--- src/rtl/fadd_pipe.sv ---
`default_nettype none
// +--------------------------------------------------------------------------+
// | fadd_pipe : 3-stage IEEE-754 adder/subtractor with valid/ready flow      |
// |             (swap/align -> add/sub -> normalise/round), RNE, FTZ.        |
// | Revision  : 1.0                                                          |
// +--------------------------------------------------------------------------+
module fadd_pipe #(
  parameter int EXP_W = 8,
  parameter int MAN_W = 23
) (
  input  logic                   clk,
  input  logic                   rst,
  input  logic                   in_valid,
  output logic                   in_ready,
  input  logic [EXP_W+MAN_W:0]   x1,
  input  logic [EXP_W+MAN_W:0]   x2,
  input  logic                   op,
  output logic                   out_valid,
  input  logic                   out_ready,
  output logic [EXP_W+MAN_W:0]   y,
  output logic [2:0]             flags
);
  localparam int c_W         = 1 + EXP_W + MAN_W;
  localparam int c_SIG_W     = MAN_W + 4;
  localparam int c_SHIFT_MAX = MAN_W + 3;
  localparam int c_SH_W      = $clog2(c_SIG_W);
  localparam int c_E_W       = EXP_W + c_SH_W + 2;
  localparam int c_M_W       = MAN_W + 2;
  localparam logic [EXP_W-1:0] c_EXP_ONES = '1;
  localparam logic [c_W-1:0]   c_QNAN = {1'b0, {EXP_W{1'b1}}, 1'b1, {(MAN_W-1){1'b0}}};
  localparam logic signed [c_E_W-1:0] c_EXP_MAX = c_E_W'((2**EXP_W) - 1);
  localparam logic signed [c_E_W-1:0] c_EXP_MIN = c_E_W'(1);

  function automatic logic [c_SH_W-1:0] f_lzc(input logic [c_SIG_W-1:0] v);
    logic [c_SH_W-1:0] n;
    n = '0;
    for (int i = 0; i < c_SIG_W; i++)
      if (v[i]) n = c_SH_W'(c_SIG_W - 1 - i);
    return n;
  endfunction

  logic w_adv;
  logic r1_valid, r2_valid, r3_valid;
  logic [c_W-1:0] r_y;
  logic [2:0]     r_flags;

  assign w_adv     = !r3_valid || out_ready;
  assign in_ready  = rst || w_adv;
  assign out_valid = r3_valid;
  assign y         = r_y;
  assign flags     = r_flags;

  // ---------------- S1: classify, swap, align ----------------
  logic             w_a_sign, w_b_sign;
  logic [EXP_W-1:0] w_a_exp, w_b_exp;
  logic [MAN_W-1:0] w_a_frac, w_b_frac;
  logic w_a_zero, w_b_zero, w_a_inf, w_b_inf, w_a_nan, w_b_nan, w_a_snan, w_b_snan;

  assign w_a_sign = x1[c_W-1];
  assign w_b_sign = x2[c_W-1] ^ op;
  assign w_a_exp  = x1[c_W-2:MAN_W];
  assign w_b_exp  = x2[c_W-2:MAN_W];
  assign w_a_frac = x1[MAN_W-1:0];
  assign w_b_frac = x2[MAN_W-1:0];
  assign w_a_zero = (w_a_exp == '0);
  assign w_b_zero = (w_b_exp == '0);
  assign w_a_inf  = (w_a_exp == c_EXP_ONES) && (w_a_frac == '0);
  assign w_b_inf  = (w_b_exp == c_EXP_ONES) && (w_b_frac == '0);
  assign w_a_nan  = (w_a_exp == c_EXP_ONES) && (w_a_frac != '0);
  assign w_b_nan  = (w_b_exp == c_EXP_ONES) && (w_b_frac != '0);
  assign w_a_snan = w_a_nan && !w_a_frac[MAN_W-1];
  assign w_b_snan = w_b_nan && !w_b_frac[MAN_W-1];

  logic               w_swap, w_big_sign;
  logic [EXP_W-1:0]   w_big_exp, w_sml_exp, w_exp_diff;
  logic [c_SIG_W-1:0] w_big_sig, w_sml_raw, w_sml_mask, w_sml_sig;
  logic [c_SH_W-1:0]  w_shamt;

  always_comb begin
    w_swap     = x2[c_W-2:0] > x1[c_W-2:0];
    w_big_sign = w_swap ? w_b_sign : w_a_sign;
    w_big_exp  = w_swap ? w_b_exp  : w_a_exp;
    w_sml_exp  = w_swap ? w_a_exp  : w_b_exp;
    w_big_sig  = {1'b1, (w_swap ? w_b_frac : w_a_frac), 3'b000};
    w_sml_raw  = {1'b1, (w_swap ? w_a_frac : w_b_frac), 3'b000};
    w_exp_diff = w_big_exp - w_sml_exp;
    w_shamt    = (int'(w_exp_diff) > c_SHIFT_MAX) ? c_SH_W'(c_SHIFT_MAX) : c_SH_W'(w_exp_diff);
    w_sml_mask = ~({c_SIG_W{1'b1}} << w_shamt);
    w_sml_sig  = w_sml_raw >> w_shamt;
    // Everything shifted past the round bit collapses into the sticky LSB.
    w_sml_sig[0] = w_sml_sig[0] | (|(w_sml_raw & w_sml_mask));
  end

  logic           w_spec;
  logic [c_W-1:0] w_spec_y;
  logic [2:0]     w_spec_fl;

  always_comb begin
    w_spec    = w_a_nan | w_b_nan | w_a_inf | w_b_inf | w_a_zero | w_b_zero;
    w_spec_y  = x1;
    w_spec_fl = 3'b000;
    if (w_a_nan || w_b_nan) begin
      w_spec_y  = c_QNAN;
      w_spec_fl = {w_a_snan | w_b_snan, 2'b00};
    end else if (w_a_inf && w_b_inf) begin
      if (w_a_sign == w_b_sign) begin
        w_spec_y = {w_a_sign, c_EXP_ONES, {MAN_W{1'b0}}};
      end else begin
        w_spec_y  = c_QNAN;
        w_spec_fl = 3'b100;
      end
    end else if (w_a_inf) begin
      w_spec_y = {w_a_sign, c_EXP_ONES, {MAN_W{1'b0}}};
    end else if (w_b_inf) begin
      w_spec_y = {w_b_sign, c_EXP_ONES, {MAN_W{1'b0}}};
    end else if (w_a_zero && w_b_zero) begin
      w_spec_y = {w_a_sign & w_b_sign, {(c_W-1){1'b0}}};
    end else if (w_a_zero) begin
      w_spec_y = {w_b_sign, x2[c_W-2:0]};
    end
  end

  logic               r1_sign, r1_sub, r1_spec;
  logic [EXP_W-1:0]   r1_exp;
  logic [c_SIG_W-1:0] r1_big_sig, r1_sml_sig;
  logic [c_W-1:0]     r1_spec_y;
  logic [2:0]         r1_spec_fl;

  // ---------------- S2: add / subtract ----------------
  logic [c_SIG_W:0] w_sum;
  assign w_sum = r1_sub ? ({1'b0, r1_big_sig} - {1'b0, r1_sml_sig})
                        : ({1'b0, r1_big_sig} + {1'b0, r1_sml_sig});

  logic             r2_sign, r2_spec;
  logic [EXP_W-1:0] r2_exp;
  logic [c_SIG_W:0] r2_sum;
  logic [c_W-1:0]   r2_spec_y;
  logic [2:0]       r2_spec_fl;

  // ---------------- S3: normalise, round, range check ----------------
  logic [c_SH_W-1:0]        w_lz;
  logic [c_SIG_W-1:0]       w_norm;
  logic signed [c_E_W-1:0]  w_exp_n, w_exp_r;
  logic                     w_round_up;
  logic [c_M_W-1:0]         w_mant_r;
  logic [c_W-1:0]           w_res_y;
  logic [2:0]               w_res_fl;

  always_comb begin
    w_lz = f_lzc(r2_sum[c_SIG_W-1:0]);
    if (r2_sum[c_SIG_W]) begin
      w_norm  = r2_sum[c_SIG_W:1] | {{(c_SIG_W-1){1'b0}}, r2_sum[0]};
      w_exp_n = c_E_W'(r2_exp) + c_E_W'(1);
    end else begin
      w_norm  = r2_sum[c_SIG_W-1:0] << w_lz;
      w_exp_n = c_E_W'(r2_exp) - c_E_W'(w_lz);
    end
    w_round_up = w_norm[2] & (w_norm[1] | w_norm[0] | w_norm[3]);
    w_mant_r   = {1'b0, w_norm[c_SIG_W-1:3]} + c_M_W'(w_round_up);
    w_exp_r    = w_exp_n + c_E_W'(w_mant_r[MAN_W+1]);
    w_res_y    = {r2_sign, w_exp_r[EXP_W-1:0], w_mant_r[MAN_W-1:0]};
    w_res_fl   = 3'b000;
    if (r2_spec) begin
      w_res_y  = r2_spec_y;
      w_res_fl = r2_spec_fl;
    end else if (!(w_mant_r[MAN_W+1] | w_mant_r[MAN_W])) begin
      // No leading one anywhere means exact cancellation.
      w_res_y = '0;
    end else if (w_exp_r >= c_EXP_MAX) begin
      w_res_y  = {r2_sign, c_EXP_ONES, {MAN_W{1'b0}}};
      w_res_fl = 3'b010;
    end else if (w_exp_r < c_EXP_MIN) begin
      w_res_y  = {r2_sign, {(c_W-1){1'b0}}};
      w_res_fl = 3'b001;
    end
  end

  always_ff @(posedge clk) begin
    if (rst) begin
      r1_valid <= 1'b0;
      r2_valid <= 1'b0;
      r3_valid <= 1'b0;
      r_y      <= '0;
      r_flags  <= '0;
    end else if (w_adv) begin
      r1_valid <= in_valid;
      r2_valid <= r1_valid;
      r3_valid <= r2_valid;
      if (r2_valid) begin
        r_y     <= w_res_y;
        r_flags <= w_res_fl;
      end
    end
  end

  always_ff @(posedge clk) begin
    if (w_adv) begin
      r1_sign    <= w_big_sign;
      r1_sub     <= w_a_sign ^ w_b_sign;
      r1_spec    <= w_spec;
      r1_exp     <= w_big_exp;
      r1_big_sig <= w_big_sig;
      r1_sml_sig <= w_sml_sig;
      r1_spec_y  <= w_spec_y;
      r1_spec_fl <= w_spec_fl;
      r2_sign    <= r1_sign;
      r2_spec    <= r1_spec;
      r2_exp     <= r1_exp;
      r2_sum     <= w_sum;
      r2_spec_y  <= r1_spec_y;
      r2_spec_fl <= r1_spec_fl;
    end
  end
endmodule
`default_nettype wire
--- config.mk ---
export PLATFORM = asap7
export DESIGN_NAME = fadd_pipe
export DESIGN_NICKNAME = d
export VERILOG_FILES = /design/src/rtl/fadd_pipe.sv
export SDC_FILE = /design/constraint.sdc
export NUM_CORES = 1
export LEC_CHECK = 0
export BUFFER_PORTS_ARGS = -buffer_cell BUFx2_ASAP7_75t_R
export CAP_MARGIN = 30
export CORE_UTILIZATION = 57
export CORNER = TC
export CTS_BUF_LIST = BUFx16f_ASAP7_75t_R
export DETAILED_ROUTE_END_ITERATION = 16
export GPL_ROUTABILITY_DRIVEN = 0
export PLACE_DENSITY = 0.8
export SYNTH_ARGS = -nofsm -noshare
export SYNTH_HDL_FRONTEND = slang
export SYNTH_SLANG_ARGS = --single-unit
--- constraint.sdc ---
# times in ps, capacitances in fF
create_clock -name clk -period 800 [get_ports clk]
set_clock_uncertainty 20 [all_clocks]
set_input_delay 160 -clock clk [delete_from_list [all_inputs] [get_ports clk]]
set_output_delay 160 -clock clk [all_outputs]
set_load 2 [all_outputs]
# == After elaboration in Yosys (flattened, before gate mapping) ==
# Index checks and enable logic that the tools add are counted.
# word_totals
register_bits,207
inputBits,69
output_inout_bits,37
# op_classes
addsub,7
n_lt_le_gt_ge,4
eq_ne,3
shift,3
mux,53
bitwise,18
n_reduce_logical,23
# op_table
operator,count
2-to-1 mux 32 bit,8
2-to-1 mux 5 bit,28
2-to-1 mux 31 bit,2
logical NOT 23 bit,2
2-to-1 mux 23 bit,2
nonzero test 23 bit,2
greater-than comparator 31 bit,1
adder 27 x 27 -> 28 bit,1
2-to-1 mux 28 bit,1
subtractor 27 x 27 -> 28 bit,1
bitwise AND 27 bit,1
2-to-1 mux 27 bit,1
NOT 27 bit,1
bitwise OR 27 x 1 -> 27 bit,1
OR reduction 27 bit,1
left shift 27 x 5 -> 27 bit,1
"left shift 27 x 5 -> 27 bit, first input constant",1
right shift 27 x 5 -> 27 bit,1
adder 24 x 1 -> 25 bit,1
"== test 8 bit, second input constant",2
logical NOT 8 bit,2
2-to-1 mux 8 bit,2
adder 15 x 1 -> 15 bit,1
"greater-or-equal comparator 15 x 9 -> 1 bit, second input constant",1
other kinds (19),46

# == Logic depth before layout (Yosys ltp) ==
# Gate-level depths: netlist of run 1.
# depth
word_depth,39
ltp_mapped,26
mapped_depth_nobuf,24

# == Worst setup path before layout of run 1 ==
# No wires, ideal clock.
# synth_path
path_kind,input -> register
startpoint,input x2[23]
endpoint,register r1_sml_sig[0]
setup_ps,7.1
arrival_ps,782.1
path_slack_ps,-9.2
path_stages,21
path_buffers,3
path_cell_list,INVx1 -> AND2x2 -> OR2x2 -> BUFx2 -> OR4x1 -> OR4x1 -> OR4x1 -> OA21x2 -> OA21x2 -> BUFx2 -> AO21x1 -> OA211x2 -> OR3x1 -> AOI21x1 -> BUFx2 -> AND2x2 -> NAND2x1 -> AO21x1 -> AO21x1 -> OR5x1 -> OA33x2
# synth_via
elab_chain_len,10
word_cells_on_any_way,13
classes_between,1 x add/sub; 2 x order compare; 2 x shift; 4 x mux; 3 x bitwise; 1 x reduce/logical
# synth_rtl
element,line_no,text
start: declaration,16,"input logic [EXP_W+MAN_W:0] x2,"
greater-than comparator 31 bit,80,w_swap = x2[c_W-2:0] > x1[c_W-2:0];
"2-to-1 mux 8 bit, on equally long branches","82, 83",
subtractor 8 bit,86,w_exp_diff = w_big_exp - w_sml_exp;
greater-than comparator 8 x 5 -> 1 bit,87,w_shamt = (int'(w_exp_diff) > c_SHIFT_MAX) ? c_SH_W'(c_SHIFT_MAX) : c_SH_W'(w_exp_diff);
2-to-1 mux 5 bit,87,
left shift 27 x 5 -> 27 bit,88,w_sml_mask = ~({c_SIG_W{1'b1}} << w_shamt);
NOT 27 bit,88,
bitwise AND 27 bit,91,w_sml_sig[0] = w_sml_sig[0] | (|(w_sml_raw & w_sml_mask));
OR reduction 27 bit,91,
bitwise OR 1 bit *,91,
end signal: assignment,203,r1_sml_sig <= w_sml_sig;
end: declaration,125,"logic [c_SIG_W-1:0] r1_big_sig, r1_sml_sig;"
# Mark *: on every way between the ends. The rest lies on a longest branch, timed or not.
# A chain may end at the register's enable or synchronous reset.

# == Worst setup path in the final report of run 1 ==
# layout_path
startpoint,register r2_sum[2]
endpoint,"register r_y[9], in the netlist y[9]"
# layout_via
elab_chain_len,37
word_cells_on_any_way,42
classes_between,3 x add/sub; 2 x order compare; 1 x shift; 31 x mux; 5 x bitwise
# layout_rtl
element,line_no,text
start: declaration,136,logic [c_SIG_W:0] r2_sum;
start signal: assignment,209,r2_sum <= w_sum;
2-to-1 mux 5 bit (25 in series),38,if (v[i]) n = c_SH_W'(c_SIG_W - 1 - i);
left shift 27 x 5 -> 27 bit,155,w_norm = r2_sum[c_SIG_W-1:0] << w_lz;
2-to-1 mux 27 bit,151,if (r2_sum[c_SIG_W]) begin
bitwise OR 1 bit (2 in series),158,w_round_up = w_norm[2] & (w_norm[1] | w_norm[0] | w_norm[3]);
bitwise AND 1 bit,158,
adder 24 x 1 -> 25 bit,159,"w_mant_r = {1'b0, w_norm[c_SIG_W-1:3]} + c_M_W'(w_round_up);"
adder 15 x 1 -> 15 bit,160,w_exp_r = w_exp_n + c_E_W'(w_mant_r[MAN_W+1]);
less-than comparator 15 x 2 -> 1 bit,172,end else if (w_exp_r < c_EXP_MIN) begin
2-to-1 mux 31 bit,172,
2-to-1 mux 31 bit,169,end else if (w_exp_r >= c_EXP_MAX) begin
2-to-1 mux 32 bit *,166,end else if (!(w_mant_r[MAN_W+1] | w_mant_r[MAN_W])) begin
2-to-1 mux 32 bit *,163,if (r2_spec) begin
end signal: assignment,190,r_y <= w_res_y;
end: declaration,44,logic [c_W-1:0] r_y;
# Marked as above.

==> results.sh, run 1 <==
export IMPL_end_kind="flip-flop"
export IMPL_slew_viol_final=0
export IMPL_first_global_vias=19400
export IMPL_cp_data_arrival_time_ps=824
export IMPL_hpwl_um=5340
export IMPL_wl_um=6850
export IMPL_initial_core_util_pct=57.9
export IMPL_p_clk_share_pct=16.2
export IMPL_cp_max_fo=6
export IMPL_drtPass1Iterations=4
export IMPL_vdd_ir_drop_max_uv=3460
export IMPL_synth_seq_area_share_pct=22.2
export IMPL_synth_avg_cell_area_um2=0.116
export IMPL_power_frac_comb_pct=53.2
export IMPL_yosysWarnings=1
export IMPL_dieArea_um2=557
export IMPL_portBuffers=105
export IMPL_post_place_cells=2493
export IMPL_clock_latency_ps=69
export IMPL_min_period_ps=785
export IMPL_max_slew_margin_pct=33.9
export IMPL_grt_max_degree=149
export IMPL_path_class="reg -> reg"
export IMPL_status="completed"
export IMPL_hold_ws_ps=32.4
export IMPL_fp_dieW_um=23.6
export IMPL_grt_ovfl_total=0
export IMPL_synth_ff_type="DFFHQNx1"
export IMPL_max_freq_mhz=1270
export IMPL_ys_ff_latch=203
export IMPL_power_frac_seq_pct=30.6
export IMPL_p_total_uw=1450
export IMPL_drive_above_1_share_pct=40.6
export IMPL_areaGrowthSynthToFinish_pct=6.38
export IMPL_rows=79
export IMPL_grt_total_usage_pct=14.0
export IMPL_p_leak_uw=0.256
export IMPL_setup_tns_final_ps=0
export IMPL_die_h_um=23.6
export IMPL_core_um2=460
export IMPL_async_reset_ff_share_pct=0
export IMPL_final_hold_viol_count=0
export IMPL_cts_tree="built"
export IMPL_internal_power_uw=899
export IMPL_p_per_area_mw_per_mm2=5130
export IMPL_syn_cell_area_um2=266
export IMPL_hold_path_class="reg -> reg"
export IMPL_maxCapViolCount=0
export IMPL_p_sw_uw=554
export IMPL_hold_buffers=0
export IMPL_place_ws_ps=-0.934
export IMPL_io_pins=106
export IMPL_synth_cell_type_count=47
export IMPL_drc=0
export IMPL_synthCells=2292
export IMPL_clk_pin_slew_ps=16
export IMPL_nets=2438
export IMPL_via_per_inst=8.92
export IMPL_tightest_slew_ps=211
export IMPL_initialDrtViolationCount=646
export IMPL_cts_buffers=13
export IMPL_wire_per_inst_um=2.71
export IMPL_layout_setup_ws_ps=14.6
export IMPL_cts_root_buffer="BUFx16f"
export IMPL_rsz0062_at_grt="yes"
export IMPL_clockBufferDepth=3
export IMPL_cts_htree_levels=1
export IMPL_n_antenna_cell=0
export IMPL_setup_viol=0
export IMPL_swShare_pct=38.1
export IMPL_required_ps=839
export IMPL_cts_sinks=203
export IMPL_num_vias=22600
export IMPL_final_instance_count_excl_fill=2530
export IMPL_startpoint_type="flip-flop"
export IMPL_syn_nets=2365
export IMPL_drtAntennaViolNets=0
export IMPL_fin_crit_sh_pct=98.2
export IMPL_grt_pass1_wl_um=10300
Yosys cell counts (6+ instances only):
| cell | n | area, um2 |
|---|---|---|
| AO22x1 | 13 | 1.71 |
| BUFx2 | 171 | 12.5 |
| AND4x1 | 26 | 2.65 |
| XOR2x2 | 35 | 5.61 |
| AO221x1 | 35 | 5.10 |
| NOR2x1 | 52 | 4.55 |
| AO21x1 | 236 | 20.6 |
| OAI21x1 | 69 | 8.05 |
| DFFHQNx1 | 203 | 59.2 |
| AND2x2 | 157 | 13.7 |
| AOI211x1 | 16 | 2.80 |
| AO222x2 | 7 | 1.22 |
| AOI221x1 | 8 | 1.63 |
| OAI22x1 | 6 | 0.875 |
| AO22x2 | 6 | 0.875 |
| OA22x2 | 22 | 3.21 |
| OA211x2 | 89 | 10.4 |
| OA21x2 | 170 | 17.4 |
| NAND2x1 | 145 | 12.7 |
| AND3x1 | 85 | 7.44 |
| AOI21x1 | 57 | 6.65 |
| OR5x1 | 17 | 1.98 |
| AOI22x1 | 10 | 1.46 |
| OA31x2 | 16 | 3.50 |
| MAJx2 | 43 | 5.64 |
| OR4x1 | 29 | 2.96 |
| AO32x1 | 57 | 6.65 |
| XNOR2x2 | 51 | 8.18 |
| INVx1 | 205 | 8.97 |
| OR3x1 | 117 | 10.2 |
| OR2x2 | 72 | 6.30 |
| AO31x2 | 12 | 2.80 |
| NOR3x1 | 12 | 1.92 |
metrics by stage:
stage          utilization, %  instance area (um2)
5_1_grt                  61.6                  283
6_report                 61.6                  283
4_1_cts                  61.1                  281
2_1_floorplan               -                  266
3_5_place_dp             60.0                  276
3_3_place_gp             60.0                  276
routing by layer:
layer	GRT usage, %	routed length [um]	up-vias
M7	0	0	-
M6	0	4	0
M5	2.63	196	4
M4	3.09	952	200
M3	29.2	3390	1900
M2	33.0	2310	12100
M1	-	-	8373
cell families after synthesis:
group	Yosys count	synth area share, %
compound gates	849	36.9
simple gates	721	24.8
buf+inv	386	8.47
flops	203	22.2
xor+xnor	86	5.18
fa+ha+maj	47	2.43
worst max-delay path: stages, from the launching register on:
cell      delay (ps)
DFFHQNx1          61
NAND2x1           15
OA211x2           32
OA211x2           32
OA211x2           32
OA211x2           34
OAI21x1           18
AND2x4            25
INVx5             10
FAx1              37
BUFx3             29
MAJx2             26
MAJx2             26
XNOR2x2           35
OA21x2            24
XNOR2x2           31
OR2x2             28
OR4x1             38
OR3x1             35
OR3x2             43
AOI22x1           19
AO31x2            45
NOR3x2            29
AO32x2            46
path summary, 6_finish.rpt:
kind              from  endpoint  slack, ps  cells after the start
max          r2_sum[2]      y[9]         15                     23
min            r1_spec   r2_spec         32                      1
max reg2reg  r2_sum[2]      y[9]         15                     23
min reg2reg    r1_spec   r2_spec         32                      1
registers in the layout, summed over array words and instances, names as in the netlist, 3 cells and up:
signal,cells
r1_big_sig,23
flags,3
r1_spec_y,32
r2_spec_y,32
r2_exp,8
r1_sml_sig,27
r2_sum,28
r1_exp,8
y,32
what timing repair did:
| item | CTS | global route |
|---|---|---|
| setup buffers | 0 | 11 |
| resized for setup | 0 | 7 |
| setup endpoints to repair | 0 | 24 |
| hold endpoints to repair | 0 | 0 |
cell usage in the layout (no fill, tap or decap), drive strengths merged, types with 5 or more instances in the layout:
cell type	n
AO21	236
OR3	117
AOI221	8
OA33	5
BUF	249
DFFHQN	203
OA211	89
OA22	22
AND3	85
NAND2	145
AOI22	10
OR4	29
AO32	62
INV	214
MAJ	43
XOR2	35
AO22	19
AND4	26
AOI211	16
AND2	158
OA21	170
OR5	17
NOR3	16
OR2	72
AO221	35
AOI21	57
AO222	7
XNOR2	51
NOR2	52
AO31	12
AO211	5
OA31	16
OAI21	69
OAI22	6
final cells by class:
cell class / count / area (um2)
multi-input cells: 1706 / 185
fillers: 2337 / 176
flip-flops and latches: 203 / 59.2
repair buffers: 235 / 19.9
inverters: 206 / 9.07
well taps: 158 / 4.61
clock buffers: 14 / 4.49
clock inverters: 8 / 0.583
power by group through the flow:
| stage | registers (uW) | logic, uW | clock network (uW) |
|---|---|---|---|
| after floorplan | 429 | 649 | 0 |
| after global placement | 451 | 749 | 0 |
| after detailed placement | 453 | 757 | 0 |
| after CTS | 444 | 759 | 236 |
| after global routing | 447 | 798 | 244 |
| final | 444 | 773 | 236 |
Note: power is estimated with default switching activity, not from simulation.
==> run 2: changes to the inputs <==
ABC_AREA = 1   (was default)
==> results.sh, run 2 <==
export IMPL_first_global_vias=19900
export IMPL_cp_slowest_cell="DFFHQNx1"
export IMPL_nets=2766
export IMPL_grt_total_usage_pct=13.8
export IMPL_use_m2_pct=31.3
export IMPL_synth_seq_area_share_pct=21.8
export IMPL_syn_nets=2553
export IMPL_hold_path_depth=1
export IMPL_status="completed"
export IMPL_hold_ws_ps=33.7
export IMPL_initialDrtViolationCount=415
export IMPL_slew_viol_final=0
export IMPL_areaGrowthSynthToFinish_pct=11.0
export IMPL_wl_um=6650
export IMPL_cpLargestDelayFamily="compound AO/OA/AOI/OAI gates"
export IMPL_drtAntennaViolNets=0
export IMPL_setup_viol=0
export IMPL_cts_htree_levels=1
export IMPL_max_slew_margin_pct=19.6
export IMPL_use_m4_pct=2.69
export IMPL_path_class="reg -> reg"
export IMPL_grt_max_degree=149
export IMPL_ff_latch_area_um2=59.2
export IMPL_clockBufferDepth=3
export IMPL_synth_cell_type_count=45
export IMPL_hold_path_class="reg -> reg"
export IMPL_min_from="r2_spec_y[30]"
export IMPL_r2r_cells=33
export IMPL_synthCells=2480
export IMPL_synth_top_area_cell="DFFHQNx1"
export IMPL_fin_crit_sh_pct=98.3
export IMPL_drive_above_1_share_pct=25.4
export IMPL_via_per_inst=7.73
export IMPL_drc=0
export IMPL_cts_root_buffer="BUFx16f"
export IMPL_max_freq_mhz=1270
export IMPL_worst_path_buf_inv=5
export IMPL_tightest_slew_ps=257
export IMPL_p_per_area_mw_per_mm2=5880
export IMPL_die_h_um=23.8
export IMPL_p_total_uw=1770
export IMPL_grt_pass1_wl_um=10100
export IMPL_hpwl_um=5470
export IMPL_r2r_end="y[9]"
export IMPL_cts_sinks=203
export IMPL_gr_max_usage_layer="M2"
export IMPL_crit_reg2reg_launch="r2_sum[2]"
export IMPL_layout_common_cells="INVx1, AO21x1, NOR2x1"
export IMPL_dieArea_um2=568
export IMPL_yosysWarnings=1
export IMPL_min_period_ps=787
export IMPL_critPathMaxStageDelay_ps=63
export IMPL_required_ps=834
export IMPL_initial_core_util_pct=57.8
export IMPL_wire_per_inst_um=2.33
export IMPL_r2r_slack_ps=13
export IMPL_cp_data_arrival_time_ps=821
export IMPL_cpMostUsedCell="AOI21x1"
export IMPL_crit_cells=33
export IMPL_use_m3_pct=28.9
export IMPL_clock_latency_ps=68
export IMPL_place_ws_ps=-44.6
export IMPL_hold_end="r2_spec_y[30]"
export IMPL_fp_dieW_um=23.8
export IMPL_async_reset_ff_share_pct=0
export IMPL_num_vias=22100
export IMPL_layout_setup_ws_ps=13.4
export IMPL_p_leak_uw=0.260
export IMPL_portBuffers=105
export IMPL_synthTopCellsByArea="DFFHQNx1, OAI21x1, AO21x1"
export IMPL_rows=80
export IMPL_synth_most_common_cell="INVx1"
export IMPL_cts_buffers=13
export IMPL_clk_pin_slew_ps=16
export IMPL_end_kind="flip-flop"
export IMPL_cp_max_fo=14
export IMPL_syn_cell_area_um2=271
export IMPL_synth_avg_cell_area_um2=0.109
export IMPL_grt_ovfl_total=0
export IMPL_startpoint_type="flip-flop"
export IMPL_final_hold_viol_count=0
export IMPL_synth_ff_type="DFFHQNx1"
export IMPL_netlist_area_leader_share_pct=21.8
export IMPL_vdd_ir_drop_max_uv=3600
export IMPL_core_um2=470
export IMPL_drtPass1Iterations=4
export IMPL_cts_tree="built"
export IMPL_n_antenna_cell=0
export IMPL_fillCellCount=2382
export IMPL_multiInputGateArea_um2=187
export IMPL_io_pins=106
export IMPL_ys_ff_latch=203
export IMPL_maxCapViolCount=0
export IMPL_layout_commonest_cell="INVx1"
export IMPL_ys_top_cells_by_count="INVx1, AO21x1, NOR2x1"
[run 2: cell count changes after synthesis, moves of 54 or more]
| cell | previous run | this run |
|---|---|---|
| NOR2x1 | 52 | 273 |
| OAI21x1 | 69 | 246 |
| INVx1 | 205 | 349 |
| AOI21x1 | 57 | 195 |
| NAND2x1 | 145 | 242 |
| OA21x2 | 170 | 83 |
| OA211x2 | 89 | 13 |
| OR3x1 | 117 | 46 |
| OR2x2 | 72 | 5 |
| BUFx2 | 171 | 108 |
| AND2x2 | 157 | 103 |
[run 2: worst max path at each step]
stage | start | end | slack [ps]
floorplan | x1[23] | r1_sml_sig[7] | -17
global placement | x2[14] | r1_sml_sig[7] | -31
detailed placement | x2[14] | r1_sml_sig[7] | -45
CTS | r2_sum[2] | y[24] | 1
global route | r2_sum[2] | y[9] | -8
finish | r2_sum[2] | y[9] | 13
[run 2: worst reg2reg max path, delay by kind of cell (launching register included)]
kind	cells	stage delay, ps
AOI/OAI and AO/OA	16	278
xor gates and xnor gates	1	41
buffers and inverters	5	125
DFF	1	63
and+or+nand+nor	11	246
[run 2: power by group]
part	switching [uW]	leakage, uW	internal (uW)	total, uW
registers	58.0	0.0462	377	435
logic	638	0.205	457	1090
clock network	111	0.00825	133	244
[run 2: cell type report]
type                            count  share of cell area, %
Timing Repair inverter              1                 0.0290
Tap cell                          160                   1.55
Timing Repair Buffer              323                   9.52
Multi-Input combinational cell   1793                   62.1
Inverter                          358                   5.33
Clock buffer                       15                   1.60
Clock inverter                      6                  0.237
Sequential cell                   203                   19.6
[run 2: timing repair]
action | CTS | global route
hold buffers | 0 | 0
gates cloned | 0 | 5
resized for setup | 5 | 26
endpoints found under the setup margin | 31 | 33
pin swaps | 1 | 24
setup buffers | 4 | 29
[run 2: cell families (layout without fill, tap and decap cells)]
kind of cell	Yosys count	after routing	share of synthesized area [%]
compound gates	894	894	35.6
simple gates	821	821	28.5
buf+inv	484	703	9.54
flops	203	203	21.8
xor+xnor	64	64	3.78
fa+ha+maj	14	14	0.784
[run 2: per-stage QoR]
stage | setup TNS (ps) | cell area, um2 | util (%) | cells
finish | 0 | 301 | 64.1 | 2859
global route | -40.2 | 301 | 64.1 | 2859
CTS | 0 | 297 | 63.3 | 2825
detailed placement | -1053 | 291 | 62.0 | 2800
global placement | -571 | 291 | 62.0 | 2800
floorplan | -183 | 273 | - | 2480
[run 2: per-layer routing]
layer	share of wire (%)	wire length, um
M2	33	2210
M3	50	3340
M4	13	853
M5	3.7	249
M6	0.045	3
M7	0.11	7
==> run 3: changes to the inputs <==
RECOVER_POWER = 50   (was default)
==> results.sh, run 3 (synthesis gave the netlist of run 2 again) <==
export IMPL_status="finished, violations left"
export IMPL_violations="slew limit"
export IMPL_place_ws_ps=-44.6
export IMPL_via_per_inst=7.71
export IMPL_first_global_vias=19900
export IMPL_wl_um=6640
export IMPL_rows=80
export IMPL_nets=2766
export IMPL_core_um2=470
export IMPL_internal_power_uw=967
export IMPL_vdd_ir_drop_max_uv=3600
export IMPL_r2r_end="y[9]"
export IMPL_maxCapViolCount=0
export IMPL_layout_setup_ws_ps=8.92
export IMPL_drive_above_1_share_pct=25.3
export IMPL_areaGrowthSynthToFinish_pct=11.0
export IMPL_p_clk_share_pct=13.7
export IMPL_hold_path_class="reg -> reg"
export IMPL_hpwl_um=5470
export IMPL_setup_viol=0
export IMPL_r2r_slack_ps=14
export IMPL_dieArea_um2=568
export IMPL_routed_wl_m4_um=838
export IMPL_die_h_um=23.8
export IMPL_clk_pin_slew_ps=16
export IMPL_p_sw_uw=806
export IMPL_clock_latency_ps=68
export IMPL_p_per_area_mw_per_mm2=5890
export IMPL_final_hold_viol_count=0
export IMPL_path_class="in -> reg"
export IMPL_cts_root_buffer="BUFx16f"
export IMPL_fp_dieW_um=23.8
export IMPL_setup_tns_final_ps=0
export IMPL_max_slew_margin_pct=-36.2
export IMPL_min_period_ps=791
export IMPL_p_total_uw=1770
export IMPL_drc=0
export IMPL_endpoint="r1_sign"
export IMPL_layout_common_cells="INVx1, AO21x1, NOR2x1"
export IMPL_clockBufferDepth=3
export IMPL_wl_m2_um=2220
export IMPL_grt_max_degree=149
export IMPL_initial_core_util_pct=57.8
export IMPL_grt_total_usage_pct=13.8
export IMPL_end_kind="flip-flop"
export IMPL_crit_reg2reg_launch="r2_sum[2]"
export IMPL_cts_sinks=203
export IMPL_required_ps=826
export IMPL_design_area_um2=301
export IMPL_grt_ovfl_total=0
export IMPL_grt_pass1_wl_um=10100
export IMPL_drtPass1Iterations=4
export IMPL_io_pins=106
export IMPL_cp_max_fo=148
export IMPL_max_freq_mhz=1260
export IMPL_p_leak_uw=0.259
export IMPL_startpoint_type="input port"
export IMPL_slew_viol_final=52
export IMPL_fillCellCount=2385
export IMPL_wl_m3_um=3330
export IMPL_n_antenna_cell=0
export IMPL_drtAntennaViolNets=0
export IMPL_power_frac_seq_pct=24.5
export IMPL_swShare_pct=45.4
export IMPL_cts_htree_levels=1
export IMPL_layout_commonest_cell="INVx1"
export IMPL_wire_per_inst_um=2.32
export IMPL_cts_tree="built"
export IMPL_fin_crit_sh_pct=98.9
export IMPL_num_vias=22100
export IMPL_initialDrtViolationCount=378
export IMPL_crit_path_start="out_ready"
export IMPL_power_frac_comb_pct=61.7
export IMPL_cts_buffers=13
export IMPL_r2r_cells=33
export IMPL_tightest_slew_ps=436
export IMPL_portBuffers=105
export IMPL_cp_data_arrival_time_ps=817
export IMPL_placed_area_um2=291
## run 3: cell types whose count changed in the layout (fill, tap and decap cells not counted)
cell    change
BUFx2       +6
BUFx3       -5
BUFx6f      -1
INVx1       +1
INVx4       -1
## run 3: per-stage QoR
stage	instances	utilization, %	hold WS [ps]
after floorplan	2480	-	29.9
after global placement	2800	62.0	31.7
after detailed placement	2800	62.0	33.8
after CTS	2825	63.3	34.0
after global routing	2859	64.1	34.8
final	2859	64.1	33.7
## run 3: how the worst min path moves through the flow
stage	depth (start not counted)	slack, ps	start	endpoint
6_report	1	34	r2_spec_y[30]	r2_spec_y[30]
5_1_grt	1	35	r1_sign	r1_sign
4_1_cts	1	34	r2_spec_y[27]	r2_spec_y[27]
3_5_place_dp	1	34	r1_spec_y[27]	r1_spec_y[27]
3_3_place_gp	1	32	r2_spec_y[27]	r2_spec_y[27]
2_1_floorplan	1	30	r2_spec_y[23]	r2_spec_y[23]
## run 3: timing repair
| action | 4_1_cts | 5_1_grt |
|---|---|---|
| gates resized for setup | 5 | 26 |
| endpoints found under the hold margin | 0 | 0 |
| pin swaps | 1 | 24 |
| setup endpoints to repair | 31 | 33 |
| gates cloned | 0 | 5 |
| hold buffers | 0 | 0 |
| setup buffers | 4 | 29 |
## run 3: metal layers
metal	track usage, %	share of wire (%)
M2	31.3	33
M3	28.9	50
M4	2.69	13
M5	3.79	3.8
M6	0	0
M7	0	0.11
## run 3: area by class of cell
class                      count  area [um2]  area share, %
timing repair buffer         323        28.6           9.48
inverter                     358        16.0           5.32
multi-input combinational   1793         187           62.1
clock buffer                  15        4.81           1.60
tap                          160        4.67           1.55
timing repair inverter         1      0.0875         0.0290
sequential                   203        59.2           19.7
clock inverter                 6       0.714          0.237
## run 3: power groups by stage
stage	sequential (uW)	clock (uW)	combinational [uW]
after floorplan	429	0	913
after CTS	435	244	1050
after global placement	444	0	1030
after global routing	437	253	1140
final	435	243	1090
after detailed placement	445	0	1050
## run 3: worst max-delay path, stage by stage
cell and delay, ps:
BUFx2 16, NOR2x1 16, BUFx10 44, INVx1 250, BUFx2 155, OAI21x1 31
AO21x1 34, OAI21x1 10
